$ cat config.mk
export PLATFORM = asap7
export DESIGN_NAME = wb_port_arbiter_flat
export DESIGN_NICKNAME = d
export VERILOG_FILES = /design/src/rtl/wb_arb_pkg.sv /design/src/rtl/wb_port_arbiter_if.sv /design/src/rtl/wb_pend_fifo.sv /design/src/rtl/wb_port_arbiter.sv /design/src/flat_wrapper.sv
export SDC_FILE = /design/constraint.sdc
export NUM_CORES = 1
export LEC_CHECK = 0
export ABC_AREA = 1
export BUFFER_PORTS_ARGS = -buffer_cell BUFx2_ASAP7_75t_R
export CELL_PAD_IN_SITES_DETAIL_PLACEMENT = 0
export CELL_PAD_IN_SITES_GLOBAL_PLACEMENT = 1
export CORE_MARGIN = 1
export CORE_UTILIZATION = 46
export CORNER = TC
export DETAILED_ROUTE_END_ITERATION = 10
export PLACE_DENSITY = 0.94
export REMOVE_ABC_BUFFERS = 1
export SYNTH_ARGS = -nofsm -noshare
export SYNTH_HDL_FRONTEND = slang
export SYNTH_SLANG_ARGS = --single-unit
$ cat constraint.sdc
# times in ps, capacitances in fF
create_clock -name clk -period 340 [get_ports clk]
set_input_delay 34 -clock clk [delete_from_list [all_inputs] [get_ports clk]]
set_output_delay 34 -clock clk [all_outputs]
set_load 5 [all_outputs]
$ cat src/rtl/wb_arb_pkg.sv
// Shared types and constants for the register-file write-port arbiter.
package wb_arb_pkg;

  localparam int REG_ADDR_W = 5;
  localparam int DATA_W     = 32;

  localparam logic SRC_PIPE = 1'b0;
  localparam logic SRC_MDU  = 1'b1;

  typedef struct packed {
    logic [REG_ADDR_W-1:0] addr;
    logic [DATA_W-1:0]     data;
  } wb_entry_t;

endpackage

$ cat src/rtl/wb_port_arbiter_if.sv
// Write-back / MDU / register-file signal bundle around the write-port arbiter.
interface wb_port_arbiter_if;
  import wb_arb_pkg::*;

  logic                  wb_reg_wr_en;
  logic [REG_ADDR_W-1:0] wb_reg_wr_addr;
  logic [DATA_W-1:0]     wb_reg_wr_data;
  logic                  mdu_valid;
  logic [REG_ADDR_W-1:0] mdu_addr;
  logic [DATA_W-1:0]     mdu_data;
  logic                  mdu_ready;
  logic                  rf_wr_en;
  logic [REG_ADDR_W-1:0] rf_wr_addr;
  logic [DATA_W-1:0]     rf_wr_data;
  logic                  rf_wr_src;
  logic                  stall_req;
  logic [31:0]           pend_mask;

  modport slave (
    input  wb_reg_wr_en, wb_reg_wr_addr, wb_reg_wr_data,
    input  mdu_valid, mdu_addr, mdu_data,
    output mdu_ready, rf_wr_en, rf_wr_addr, rf_wr_data, rf_wr_src,
    output stall_req, pend_mask
  );

  modport master (
    output wb_reg_wr_en, wb_reg_wr_addr, wb_reg_wr_data,
    output mdu_valid, mdu_addr, mdu_data,
    input  mdu_ready, rf_wr_en, rf_wr_addr, rf_wr_data, rf_wr_src,
    input  stall_req, pend_mask
  );

endinterface

$ cat src/rtl/wb_pend_fifo.sv
// Buffer for MDU results waiting on an idle write-port slot; exposes
// per-entry valid/address so the top can build the pending-write mask.
module wb_pend_fifo
  import wb_arb_pkg::*;
#(
  parameter int DEPTH = 4
) (
  input  logic                                i_clk,
  input  logic                                i_rst,
  input  logic                                i_push,
  input  logic                                i_pop,
  input  wb_entry_t                           i_din,
  output logic                                o_full,
  output logic                                o_empty,
  output wb_entry_t                           o_head,
  output logic [DEPTH-1:0]                    o_valid,
  output logic [DEPTH-1:0][REG_ADDR_W-1:0]    o_addr
);

  localparam int PTR_W = $clog2(DEPTH);
  localparam int CNT_W = $clog2(DEPTH + 1);

  wb_entry_t          r_mem [DEPTH];
  logic [PTR_W-1:0]   r_wr_ptr;
  logic [PTR_W-1:0]   r_rd_ptr;
  logic [CNT_W-1:0]   r_count;
  logic [DEPTH-1:0]   r_valid;

  always_ff @(posedge i_clk) begin
    if (i_push) begin
      r_mem[r_wr_ptr] <= i_din;
    end
  end

  // Pop clears before push sets so a same-index push keeps its valid bit.
  always_ff @(posedge i_clk) begin
    if (i_rst) begin
      r_wr_ptr <= '0;
      r_rd_ptr <= '0;
      r_count  <= '0;
      r_valid  <= '0;
    end else begin
      if (i_pop) begin
        r_rd_ptr          <= r_rd_ptr + PTR_W'(1);
        r_valid[r_rd_ptr] <= 1'b0;
      end
      if (i_push) begin
        r_wr_ptr          <= r_wr_ptr + PTR_W'(1);
        r_valid[r_wr_ptr] <= 1'b1;
      end
      case ({i_push, i_pop})
        2'b10:   r_count <= r_count + CNT_W'(1);
        2'b01:   r_count <= r_count - CNT_W'(1);
        default: r_count <= r_count;
      endcase
    end
  end

  always_comb begin
    o_addr = '0;
    for (int i = 0; i < DEPTH; i++) begin
      o_addr[i] = r_mem[i].addr;
    end
  end

  assign o_full  = (r_count == CNT_W'(DEPTH));
  assign o_empty = (r_count == CNT_W'(0));
  assign o_head  = r_mem[r_rd_ptr];
  assign o_valid = r_valid;

endmodule

$ cat src/rtl/wb_port_arbiter.sv
// Register-file write-port arbiter: pipeline write-back has priority, MDU
// results bypass or are buffered and drained into idle slots.
module wb_port_arbiter
  import wb_arb_pkg::*;
#(
  parameter int DEPTH        = 4,
  parameter int STARVE_LIMIT = 8
) (
  input  logic               clk,
  input  logic               rst,
  wb_port_arbiter_if.slave   bus
);

  localparam int ST_W = $clog2(STARVE_LIMIT + 1);

  logic                             w_busy;
  logic                             w_hs;
  logic                             w_mdu_nz;
  logic                             w_pop;
  logic                             w_push;
  logic                             w_bypass;
  logic                             w_full;
  logic                             w_empty;
  wb_entry_t                        w_head;
  wb_entry_t                        w_din;
  logic [DEPTH-1:0]                 w_valid;
  logic [DEPTH-1:0][REG_ADDR_W-1:0] w_addr;
  logic [31:0]                      w_pend;
  logic [ST_W-1:0]                  r_starve_cnt;

  assign w_busy   = bus.wb_reg_wr_en && (bus.wb_reg_wr_addr != REG_ADDR_W'(0));
  assign w_hs     = bus.mdu_valid && !w_full && !rst;
  assign w_mdu_nz = (bus.mdu_addr != REG_ADDR_W'(0));
  assign w_pop    = !w_busy && !w_empty && !rst;
  // Bypass only when nothing older is queued, so ordering is never violated.
  assign w_bypass = !w_busy && w_empty && w_hs && w_mdu_nz;
  assign w_push   = w_hs && w_mdu_nz && !w_bypass;
  assign w_din    = '{addr: bus.mdu_addr, data: bus.mdu_data};

  wb_pend_fifo #(.DEPTH(DEPTH)) u_fifo (
    .i_clk   (clk),
    .i_rst   (rst),
    .i_push  (w_push),
    .i_pop   (w_pop),
    .i_din   (w_din),
    .o_full  (w_full),
    .o_empty (w_empty),
    .o_head  (w_head),
    .o_valid (w_valid),
    .o_addr  (w_addr)
  );

  always_ff @(posedge clk) begin
    if (rst || w_empty || w_pop) begin
      r_starve_cnt <= '0;
    end else if (r_starve_cnt != ST_W'(STARVE_LIMIT)) begin
      r_starve_cnt <= r_starve_cnt + ST_W'(1);
    end else begin
      r_starve_cnt <= r_starve_cnt;
    end
  end

  always_comb begin
    w_pend = '0;
    for (int i = 0; i < DEPTH; i++) begin
      if (w_valid[i]) begin
        w_pend[w_addr[i]] = 1'b1;
      end
    end
  end

  always_comb begin
    bus.rf_wr_en   = 1'b0;
    bus.rf_wr_addr = '0;
    bus.rf_wr_data = '0;
    bus.rf_wr_src  = SRC_PIPE;
    if (rst) begin
      bus.rf_wr_en = 1'b0;
    end else if (w_busy) begin
      bus.rf_wr_en   = 1'b1;
      bus.rf_wr_addr = bus.wb_reg_wr_addr;
      bus.rf_wr_data = bus.wb_reg_wr_data;
    end else if (w_pop) begin
      bus.rf_wr_en   = 1'b1;
      bus.rf_wr_addr = w_head.addr;
      bus.rf_wr_data = w_head.data;
      bus.rf_wr_src  = SRC_MDU;
    end else if (w_bypass) begin
      bus.rf_wr_en   = 1'b1;
      bus.rf_wr_addr = bus.mdu_addr;
      bus.rf_wr_data = bus.mdu_data;
      bus.rf_wr_src  = SRC_MDU;
    end else begin
      bus.rf_wr_en = 1'b0;
    end
  end

  assign bus.mdu_ready = !rst && !w_full;
  assign bus.stall_req = !rst && (r_starve_cnt == ST_W'(STARVE_LIMIT));
  assign bus.pend_mask = rst ? 32'h0 : w_pend;

endmodule

$ cat src/flat_wrapper.sv
// flat-port wrapper written by rule: the top's interface ports become plain ports
module wb_port_arbiter_flat import wb_arb_pkg::*;
#(
  parameter int DEPTH        = 4,
  parameter int STARVE_LIMIT = 8
)
  (clk, rst, bus_wb_reg_wr_en, bus_wb_reg_wr_addr, bus_wb_reg_wr_data, bus_mdu_valid, bus_mdu_addr, bus_mdu_data, bus_mdu_ready, bus_rf_wr_en, bus_rf_wr_addr, bus_rf_wr_data, bus_rf_wr_src, bus_stall_req, bus_pend_mask);
  wb_port_arbiter_if bus_i ();
  input  logic clk;
  input  logic rst;
  input wire logic [$bits(bus_i.wb_reg_wr_en)-1:0] bus_wb_reg_wr_en;
  input wire logic [$bits(bus_i.wb_reg_wr_addr)-1:0] bus_wb_reg_wr_addr;
  input wire logic [$bits(bus_i.wb_reg_wr_data)-1:0] bus_wb_reg_wr_data;
  input wire logic [$bits(bus_i.mdu_valid)-1:0] bus_mdu_valid;
  input wire logic [$bits(bus_i.mdu_addr)-1:0] bus_mdu_addr;
  input wire logic [$bits(bus_i.mdu_data)-1:0] bus_mdu_data;
  output wire logic [$bits(bus_i.mdu_ready)-1:0] bus_mdu_ready;
  output wire logic [$bits(bus_i.rf_wr_en)-1:0] bus_rf_wr_en;
  output wire logic [$bits(bus_i.rf_wr_addr)-1:0] bus_rf_wr_addr;
  output wire logic [$bits(bus_i.rf_wr_data)-1:0] bus_rf_wr_data;
  output wire logic [$bits(bus_i.rf_wr_src)-1:0] bus_rf_wr_src;
  output wire logic [$bits(bus_i.stall_req)-1:0] bus_stall_req;
  output wire logic [$bits(bus_i.pend_mask)-1:0] bus_pend_mask;
  assign bus_i.wb_reg_wr_en = bus_wb_reg_wr_en;
  assign bus_i.wb_reg_wr_addr = bus_wb_reg_wr_addr;
  assign bus_i.wb_reg_wr_data = bus_wb_reg_wr_data;
  assign bus_i.mdu_valid = bus_mdu_valid;
  assign bus_i.mdu_addr = bus_mdu_addr;
  assign bus_i.mdu_data = bus_mdu_data;
  assign bus_mdu_ready = bus_i.mdu_ready;
  assign bus_rf_wr_en = bus_i.rf_wr_en;
  assign bus_rf_wr_addr = bus_i.rf_wr_addr;
  assign bus_rf_wr_data = bus_i.rf_wr_data;
  assign bus_rf_wr_src = bus_i.rf_wr_src;
  assign bus_stall_req = bus_i.stall_req;
  assign bus_pend_mask = bus_i.pend_mask;
  wb_port_arbiter #(.DEPTH(DEPTH), .STARVE_LIMIT(STARVE_LIMIT)) u_core (.clk(clk), .rst(rst), .bus(bus_i));
endmodule
==> results_dict.tcl, run 1 <==
set metrics [dict create \
    rr_startpoint "u_core.u_fifo.r_count[0]" \
    yosys.area.top_type_share 0.350 \
    fin_crit_sh 1.17 \
    clk_path_buf_depth 2 \
    ys_seq_elements 165 \
    synth.cell_area_um2 138 \
    drcViolationCount 0 \
    grt_use_total 0.104 \
    slew_violations 0 \
    finalHoldViolCount 0 \
    h-tree-depth 4 \
    mostFrequentLayoutCells "AO21x1 (339), BUFx2 (162), NOR2x1 (158), DFFHQNx1 (157), BUFx3 (97)" \
    layout.nets 1467 \
    yosysTopAreaCell "DFFHQNx1" \
    crit_fanout 74 \
    place_congestion 0.553 \
    crit_required_ps 306 \
    path_clk_slew_ps 18 \
    port_buffers 150 \
    syn_to_final_growth_pct 24.7 \
    dieHeight_um 19.3 \
    max-slew-margin-rel 0.583 \
    p_leak_nw 175 \
    ios 151 \
    max_cap_viol_count 0 \
    finalWirelength_um 3460 \
    cellPowerDensity_mw_per_mm2 13500 \
    critPathCapture "bus_rf_wr_data[25]" \
    cts_root_buf "BUFx4" \
    avgSynthCellArea_um2 0.120 \
    fin_crit_ps 399 \
    n_antenna_cell 0 \
    final_common_cell "AO21x1" \
    drive_gt1_frac 0.367 \
    status "complete, but fails checks" \
    regToRegSetupSlack_ps -14 \
    synthCells 1143 \
    routedWlPerCell_um 2.26 \
    setup_viol 106 \
    cp-end-kind "primary output" \
    post_dp_cell_area_um2 147 \
    worstSetupStartpointType "register" \
    ff2ff_path_depth 11 \
    rsz0062_at_grt "true" \
    cts_tree "done" \
    path_class "reg -> out" \
    overflow 0 \
    dieArea_um2 372 \
    synth.top_cells.by_area "DFFHQNx1 (35%), AO21x1 (22%), NOR2x1 (10%)" \
    dr.pass1.iters 6 \
    vias 11400 \
    holdWs_ps 7.66 \
    core-area_um2 293 \
    drt_iter0_markers 309 \
    seq_area_frac_synth 0.350 \
    start_util 0.470 \
    skew_ps 6.07 \
    fin_area_um2 172 \
    grt_max_degree 75 \
    nFillCells 1427 \
    cts-buffers-inserted 17 \
    via_per_inst 7.48 \
    fp-row-count 63 \
    hpwlAfterDp_um 2090 \
    grt_pass1_vias 9902 \
    worstHoldPathType "in -> reg" \
    die_x_um 19.3 \
    insertion_delay_ps 85 \
    worstPathArrival_ps 365 \
    postLayoutSetupSlackWorst_ps -59.3 \
    grt_pass1_wl_um 4950 \
    failed_checks "setup timing" \
    r2r-end "u_core.u_fifo.r_mem[3][21]" \
    fmax_ghz 2.50 \
    yosysUniqueCellTypes 25 \
    ant_nets 0 \
    vdd.ir_drop.worst_uv 4370 \
    worst_pin_slew_ps 133 \
    ys_warn_count 1 \
    clock-sinks 165 \
]
## through the flow
step                      instances  total power, mW  setup WS (ps)  setup TNS (ps)  utilization
after detailed placement       1353             1.71           28.5               0        0.502
after floorplan                1051             1.59           -339          -30547            -
final                          1528             2.32          -59.3           -2231        0.586
after global placement         1353             1.70           26.6               0        0.502
after CTS                      1486             2.26          -41.0           -1434        0.555
after global routing           1528             2.37          -61.9           -3153        0.586
## flip-flops by register name (all words and copies together), names as in the netlist, named ones only
signal                  flops
u_core.u_fifo.r_rd_ptr      2
u_core.u_fifo.r_count       3
u_core.u_fifo.r_wr_ptr      2
u_core.r_starve_cnt         4
u_core.u_fifo.r_mem       148
u_core.u_fifo.o_valid       4
## synth_stat cells
cell / count
AND2x2: 2
AND3x1: 10
AO21x1: 339
AOI21x1: 46
BUFx12f: 4
BUFx2: 71
BUFx3: 8
BUFx4f: 2
BUFx6f: 7
DFFHQNx1: 165
INVx1: 76
INVx3: 1
NAND2x1: 45
NAND2x2: 1
NAND3x1: 2
NOR2x1: 161
NOR2x2: 3
NOR3x1: 1
OA21x2: 77
OAI21x1: 4
OAI22x1: 64
OR3x1: 48
OR3x2: 1
XNOR2x2: 1
XOR2x2: 4
## worst max-delay path, cell delays in order (launching register included)
cell and delay, ps:
DFFHQNx2 65, BUFx10 39, AO21x1 39, AO21x1 24
AO21x1 21, OA21x2 18, AOI21x1 12, BUFx3 29
## how the worst min path moves through the flow
| stage | cells after the start | end | start | slack, ps |
|---|---|---|---|---|
| 2_1_floorplan | 1 | u_core.u_fifo.o_valid[3] | rst | 29 |
| 3_3_place_gp | 1 | u_core.r_starve_cnt[0] | u_core.r_starve_cnt[0] | 66 |
| 3_5_place_dp | 1 | u_core.r_starve_cnt[0] | u_core.r_starve_cnt[0] | 66 |
| 4_1_cts | 4 | u_core.u_fifo.r_mem[2][3] | bus_mdu_data[3] | 6 |
| 5_1_grt | 4 | u_core.u_fifo.r_mem[2][21] | bus_mdu_data[21] | 3 |
| 6_report | 4 | u_core.u_fifo.r_mem[2][21] | bus_mdu_data[21] | 8 |
## what timing repair did
item	4_1_cts	5_1_grt
setup buffers	23	33
hold buffers	76	0
endpoints found under the setup margin	71	207
pin swaps	7	51
hold endpoints to repair	149	0
gates resized for setup	98	149
cloned	2	11
## power breakdown
part | switching, mW | leakage [nW] | internal [mW]
registers | 0.127 | 37.1 | 0.874
clock network | 0.241 | 7.43 | 0.269
logic | 0.379 | 131 | 0.426
total | 0.747 | 175 | 1.57
## routing by layer
layer,wire (um),global-route usage
M2,1270,0.240
M3,1670,0.211
M4,438,0.0308
M5,80,0.0219
M6,0,0
M7,0,0
## cell type report
cell class,instances,area [um2],share of cell area
multi-input combinational,809,79.4,0.463
sequential,165,48.2,0.281
timing repair buffer,319,30.9,0.180
clock buffer,23,4.24,0.0247
tap,126,3.67,0.0214
inverter,77,3.63,0.0212
clock inverter,9,1.62,0.00943
## logic make-up (layout without fill, tap and decap cells)
family / after synthesis / after routing / synth area share
AO/OA/AOI/OAI: 530 / 530 / 0.383
XOR/XNOR: 5 / 5 / 0.00583
buffers and inverters: 169 / 428 / 0.0841
flip-flops: 165 / 165 / 0.350
AND/OR/NAND/NOR: 274 / 274 / 0.178
Note: power is estimated with default switching activity, not from simulation.
==> run 2, diff against run 1 <==
BUFFER_PORTS_ARGS = -buffer_cell BUFx3_ASAP7_75t_R   (was -buffer_cell BUFx2_ASAP7_75t_R)
PLACE_DENSITY = 0.93   (was 0.94)
SYNTH_HIERARCHICAL = 1   (was default)
SYNTH_MINIMUM_KEEP_SIZE = 0   (was default)
==> results_dict.tcl, run 2 <==
set metrics [dict create \
    core-area_um2 329 \
    path_class "reg -> out" \
    multi_input_area_um2 100 \
    final-seq-area_um2 48.1 \
    worst_pin_slew_ps 223 \
    critical-path-max-stage-delay_ps 72 \
    rsz0062_at_grt "true" \
    worstSetupStartpointType "register" \
    dieHeight_um 20.2 \
    cp-end-kind "primary output" \
    drcViolationCount 0 \
    yosysMostFrequentCell "AO21x1" \
    final_common_cell "AO21x1" \
    placed_cells 1493 \
    synth_flop_cell "DFFHQNx1" \
    grt_use_total 0.100 \
    yosys.area.top_type_share 0.314 \
    cts_tree "done" \
    rr_startpoint "u_core/u_fifo/r_count[1]" \
    finalSetupTns_ps -5476 \
    synth.cell_area_um2 153 \
    nFillCells 1391 \
    max_cap_viol_count 0 \
    n_antenna_cell 0 \
    port_buffers 150 \
    wl_m2_um 1460 \
    p_int_mw 1.76 \
    cts_root_buf "BUFx4" \
    slowest_stage "DFFHQNx2" \
    p_comb_frac 0.381 \
    drt_iter0_markers 318 \
    grt_pass1_vias 11100 \
    yosysTopAreaCell "DFFHQNx1" \
    postLayoutSetupSlackWorst_ps -58.9 \
    setup_viol 182 \
    mostFrequentLayoutCells "AO21x1 (236), BUFx3 (199), DFFHQNx1 (164), NOR2x1 (93), NAND2x2 (79)" \
    die_x_um 20.2 \
    status "complete, but fails checks" \
    fmax_ghz 2.51 \
    yosysUniqueCellTypes 28 \
    seqPwrFrac 0.369 \
    routedWlPerCell_um 2.54 \
    vias 12900 \
    fin_area_um2 207 \
    p_leak_nw 227 \
    drive_gt1_frac 0.468 \
    overflow 0 \
    start_util 0.465 \
    worstPathArrival_ps 365 \
    clock_power_share 0.250 \
    cellPowerDensity_mw_per_mm2 12800 \
    place_congestion 0.570 \
    hpwlAfterDp_um 2270 \
    grt_pass1_wl_um 5410 \
    post_dp_cell_area_um2 165 \
    slew_violations 0 \
    path_buf_inv 2 \
    wl_m3_um 2230 \
    clock-sinks 165 \
    dieArea_um2 410 \
    worstHoldPathType "in -> reg" \
    p_sw_uw 886 \
    avgSynthCellArea_um2 0.120 \
    crit_required_ps 306 \
    async_flop_share 0 \
    final_cells 1705 \
    dr.pass1.iters 4 \
    synth.top_cells.by_area "DFFHQNx1 (31%), AO21x1 (13%), NAND2x1 (8.7%)" \
    failed_checks "setup timing" \
    fp-row-count 67 \
    swShare 0.335 \
    wl_m4_um 505 \
    synth_common_cells "AO21x1 (236), DFFHQNx1 (165), NAND2x1 (152)" \
    vdd.ir_drop.worst_uv 5260 \
    layout.nets 1636 \
    cp_top_family "flip-flops" \
    hold_start "bus_mdu_data[12]" \
    syn_to_final_growth_pct 35.3 \
    fin_crit_sh 1.17 \
    ys_seq_elements 165 \
    crit_fanout 51 \
    grt_max_degree 78 \
    largest_reg_flops 148 \
    ant_nets 0 \
    fin_crit_ps 399 \
    finalHoldViolCount 0 \
    ys_warn_count 34 \
    seq_area_frac_synth 0.314 \
    insertion_delay_ps 85 \
    clk_path_buf_depth 2 \
    skew_ps 5.07 \
    path_clk_slew_ps 19 \
    h-tree-depth 4 \
    synthCells 1280 \
    finalWirelength_um 4330 \
    largest_register "u_core/u_fifo/r_mem" \
    cts-buffers-inserted 17 \
    path_cells "BUFx10, AO21x1, AO21x1, NAND2x1, NAND2x1, AND2x2, AOI21x1, BUFx3" \
    max-slew-margin-rel 0.304 \
    ios 151 \
    via_per_inst 7.59 \
]
[run 2: cell types whose count changed after synthesis, moves of 21 or more]
cell / before / now
AND2x2: 2 / 43
AND3x1: 10 / 46
AO21x1: 339 / 236
AOI21x1: 46 / 75
AOI22x1: 0 / 52
NAND2x1: 45 / 152
NAND3x1: 2 / 35
NOR2x1: 161 / 140
OAI21x1: 4 / 42
OAI22x1: 64 / 0
OR3x1: 48 / 10
[run 2: final timing paths]
check,to,slack [ps],depth (start not counted)
worst max-delay path,bus_rf_wr_data[29],-59,8
worst min-delay path,u_core/u_fifo/r_mem[0][12],9,4
worst max register to register,u_core/u_fifo/r_mem[2][11],-43,13
worst min register to register,u_core/u_fifo/r_mem[2][9],66,2
[run 2: logic make-up (layout without fill, tap and decap cells)]
family / Yosys count / count (layout) / synth area share
AO/OA/AOI/OAI: 477 / 477 / 0.322
AND/OR/NAND/NOR: 433 / 434 / 0.266
buffers and inverters: 203 / 493 / 0.0953
flip-flops: 165 / 165 / 0.314
XOR/XNOR: 2 / 2 / 0.00210
[run 2: final cells by class]
cell class                 count  area share
clock buffer                  24      0.0299
clock inverter                 8     0.00739
inverter                      84      0.0202
multi-input combinational    913       0.485
sequential                   165       0.232
tap                          134      0.0189
timing repair buffer         377       0.207
[run 2: power by group through the flow]
stage	combinational, mW	clock, mW	sequential [mW]
floorplan	0.651	0	0.951
global placement	0.774	0	0.956
detailed placement	0.782	0	0.956
CTS	0.842	0.657	0.937
global route	1.04	0.676	0.982
finish	1.01	0.662	0.976
[run 2: per-stage QoR]
stage / setup WS [ps] / hold WS, ps / total power [mW] / utilization
3_3_place_gp: 3.75 / 63.8 / 1.73 / 0.500
2_1_floorplan: -427 / 28.7 / 1.60 / -
6_report: -58.9 / 8.64 / 2.65 / 0.629
4_1_cts: -37.2 / 6.61 / 2.44 / 0.553
3_5_place_dp: 4.03 / 64.0 / 1.74 / 0.500
5_1_grt: -69.1 / 4.59 / 2.70 / 0.629
[run 2: worst register-to-register path: cells and delay by family (launching register included)]
family                 cells  stage delay, ps
and+or+nand+nor            5             122
buffers and inverters      5             118
AOI/OAI and AO/OA          3              74
DFF                        1              56
[run 2: repair_timing]
item / in CTS / in global routing
pin swaps: 2 / 51
cloned: 4 / 41
endpoints found under the hold margin: 148 / 0
setup endpoints to repair: 68 / 203
setup buffers: 18 / 42
hold buffers: 75 / 0
gates resized for setup: 70 / 321
[run 2: metal layers]
layer	GRT usage	share of wire	up-vias
M1	-	-	4821
M2	0.225	0.34	6936
M3	0.211	0.51	1032
M4	0.0273	0.12	147
M5	0.0212	0.032	0
M6	0	0	0
M7	0	0	-
==> run 3, diff against run 2 <==
BUFFER_PORTS_ARGS = default   (was -buffer_cell BUFx3_ASAP7_75t_R)
CORE_UTILIZATION = 50   (was 46)
DONT_BUFFER_PORTS = 1   (was default)
HOLD_SLACK_MARGIN = 3.0   (was default)
PLACE_DENSITY = 0.94   (was 0.93)
==> results_dict.tcl, run 3 (synthesis results as in run 2) <==
set metrics [dict create \
    critical-path-max-stage-delay_ps 78 \
    worstPathArrival_ps 350 \
    final_cells 1527 \
    power_mw 2.34 \
    crit_fanout 53 \
    max_cap_viol_count 0 \
    drt_iter0_markers 287 \
    rsz0062_at_grt "true" \
    finalWirelength_um 3560 \
    insertion_delay_ps 85 \
    skew_ps 5.63 \
    hold_start "bus_mdu_data[5]" \
    fin_crit_ps 384 \
    cts_tree "done" \
    worstHoldPathType "in -> reg" \
    overflow 0 \
    largest_reg_flops 148 \
    fin_crit_sh 1.13 \
    path_cells "BUFx16f, AO21x1, AO21x1, NAND2x1, NAND2x1, AND2x2, AOI21x1" \
    fp-row-count 64 \
    grt_max_degree 76 \
    nFillCells 1418 \
    mostFrequentLayoutCells "AO21x1 (236), DFFHQNx1 (164), NAND2x1 (145), NOR2x1 (138), BUFx2 (118)" \
    grt_pass1_wl_um 5190 \
    routedWlPerCell_um 2.33 \
    rr_startpoint "u_core/u_fifo/r_count[2]" \
    worst_pin_slew_ps 194 \
    largest_register "u_core/u_fifo/r_mem" \
    fmax_ghz 2.60 \
    final_common_cell "AO21x1" \
    setup_viol 56 \
    ios 151 \
    grt_busiest_layer "M2" \
    slowest_stage "DFFHQNx2" \
    crit_required_ps 306 \
    use_m4 0.0234 \
    cts_root_buf "BUFx4" \
    layout.nets 1464 \
    cellPowerDensity_mw_per_mm2 13200 \
    core-area_um2 301 \
    start_util 0.508 \
    die_x_um 19.5 \
    fin_area_um2 177 \
    grtUsagem2 0.243 \
    place_congestion 0.568 \
    dieHeight_um 19.5 \
    vias 11600 \
    p_leak_nw 170 \
    slew_violations 0 \
    vdd.ir_drop.worst_uv 5300 \
    failed_checks "setup timing" \
    status "complete, but fails checks" \
    post_dp_cell_area_um2 151 \
    n_antenna_cell 0 \
    syn_to_final_growth_pct 15.5 \
    dieArea_um2 380 \
    ant_nets 0 \
    port_buffers 0 \
    utilization 0.587 \
    finalHoldViolCount 0 \
    h-tree-depth 4 \
    path_buf_inv 1 \
    hpwlAfterDp_um 2170 \
    cp-end-kind "primary output" \
    holdWs_ps 7.45 \
    grt_pass1_vias 10300 \
    drive_gt1_frac 0.299 \
    cp_top_family "compound AO/OA/AOI/OAI gates" \
    drcViolationCount 0 \
    clock-sinks 165 \
    via_per_inst 7.58 \
    worstSetupStartpointType "register" \
    grt_use_total 0.104 \
    placed_cells 1331 \
    max-slew-margin-rel 0.395 \
    postLayoutSetupSlackWorst_ps -44.3 \
    path_class "reg -> out" \
    cts-buffers-inserted 17 \
    clk_path_buf_depth 2 \
    dr.pass1.iters 4 \
    path_clk_slew_ps 19 \
    grtUsagem3 0.215 \
    regToRegSetupSlack_ps -6 \
]
==> run 3: cell types whose count changed in the layout (fill, tap and decap cells not counted), moves of 9 or more <==
cell	delta
AND3x1	+9
AND3x2	-15
INVx2	-12
NOR2x1	+45
INVx1	+11
BUFx6f	-22
NOR2x2	-45
BUFx2	+43
NAND2x1	+71
BUFx3	-156
NAND2x2	-71
BUFx12f	-28
==> run 3: power by group <==
part           switching (mW)  total, mW  internal (mW)
sequential              0.105      0.940          0.836
combinational           0.422      0.823          0.401
clock                   0.238      0.576          0.338
==> run 3: path summary, 6_finish.rpt <==
kind                                     end  depth (start not counted)
setup / recovery          bus_rf_wr_data[25]                          7
hold / removal     u_core/u_fifo/r_mem[0][5]                          4
setup reg to reg  u_core/u_fifo/r_mem[2][18]                         12
hold reg to reg   u_core/u_fifo/r_mem[1][31]                          2
==> run 3: per-layer routing <==
metal  part of all wire  wire length (um)
M7                    0                 0
M6                    0                 0
M5                0.028               101
M4                0.091               324
M3                 0.51              1800
M2                 0.37              1340
==> run 3: metrics by stage <==
stage,worst slack (ps),TNS (ps)
2_1_floorplan,-427,-80570
5_1_grt,-56.6,-2287
3_5_place_dp,4.95,0
6_report,-44.3,-1475
4_1_cts,-36.0,-1407
3_3_place_gp,12.2,0
==> run 3: final cells by class <==
class	count	area, um2	share of cell area
inverter	84	4.07	0.0230
clock buffer	25	5.29	0.0299
timing repair buffer	206	21.3	0.120
multi-input combinational	912	93.1	0.526
clock inverter	7	1.22	0.00693
sequential	165	48.1	0.272
tap	128	3.73	0.0211
==> run 3: timing repair <==
action / 4_1_cts / 5_1_grt
resized for setup: 71 / 56
hold buffers: 118 / 0
gates cloned: 3 / 10
endpoints found under the hold margin: 163 / 0
setup endpoints to repair: 59 / 203
setup buffers: 3 / 30
pin swaps: 5 / 40
==> run 3: worst reg2reg max path, stage delays in order (launching register included) <==
cell and delay, ps:
DFFHQNx1 56, INVx1 16, AND3x4 29, NOR2x2 12, NAND2x1 14, AOI21x1 20
OA21x2 34, INVx3 14, OR3x2 51, BUFx6f 28, BUFx16f 24, NAND2x2 13
OA21x2 22
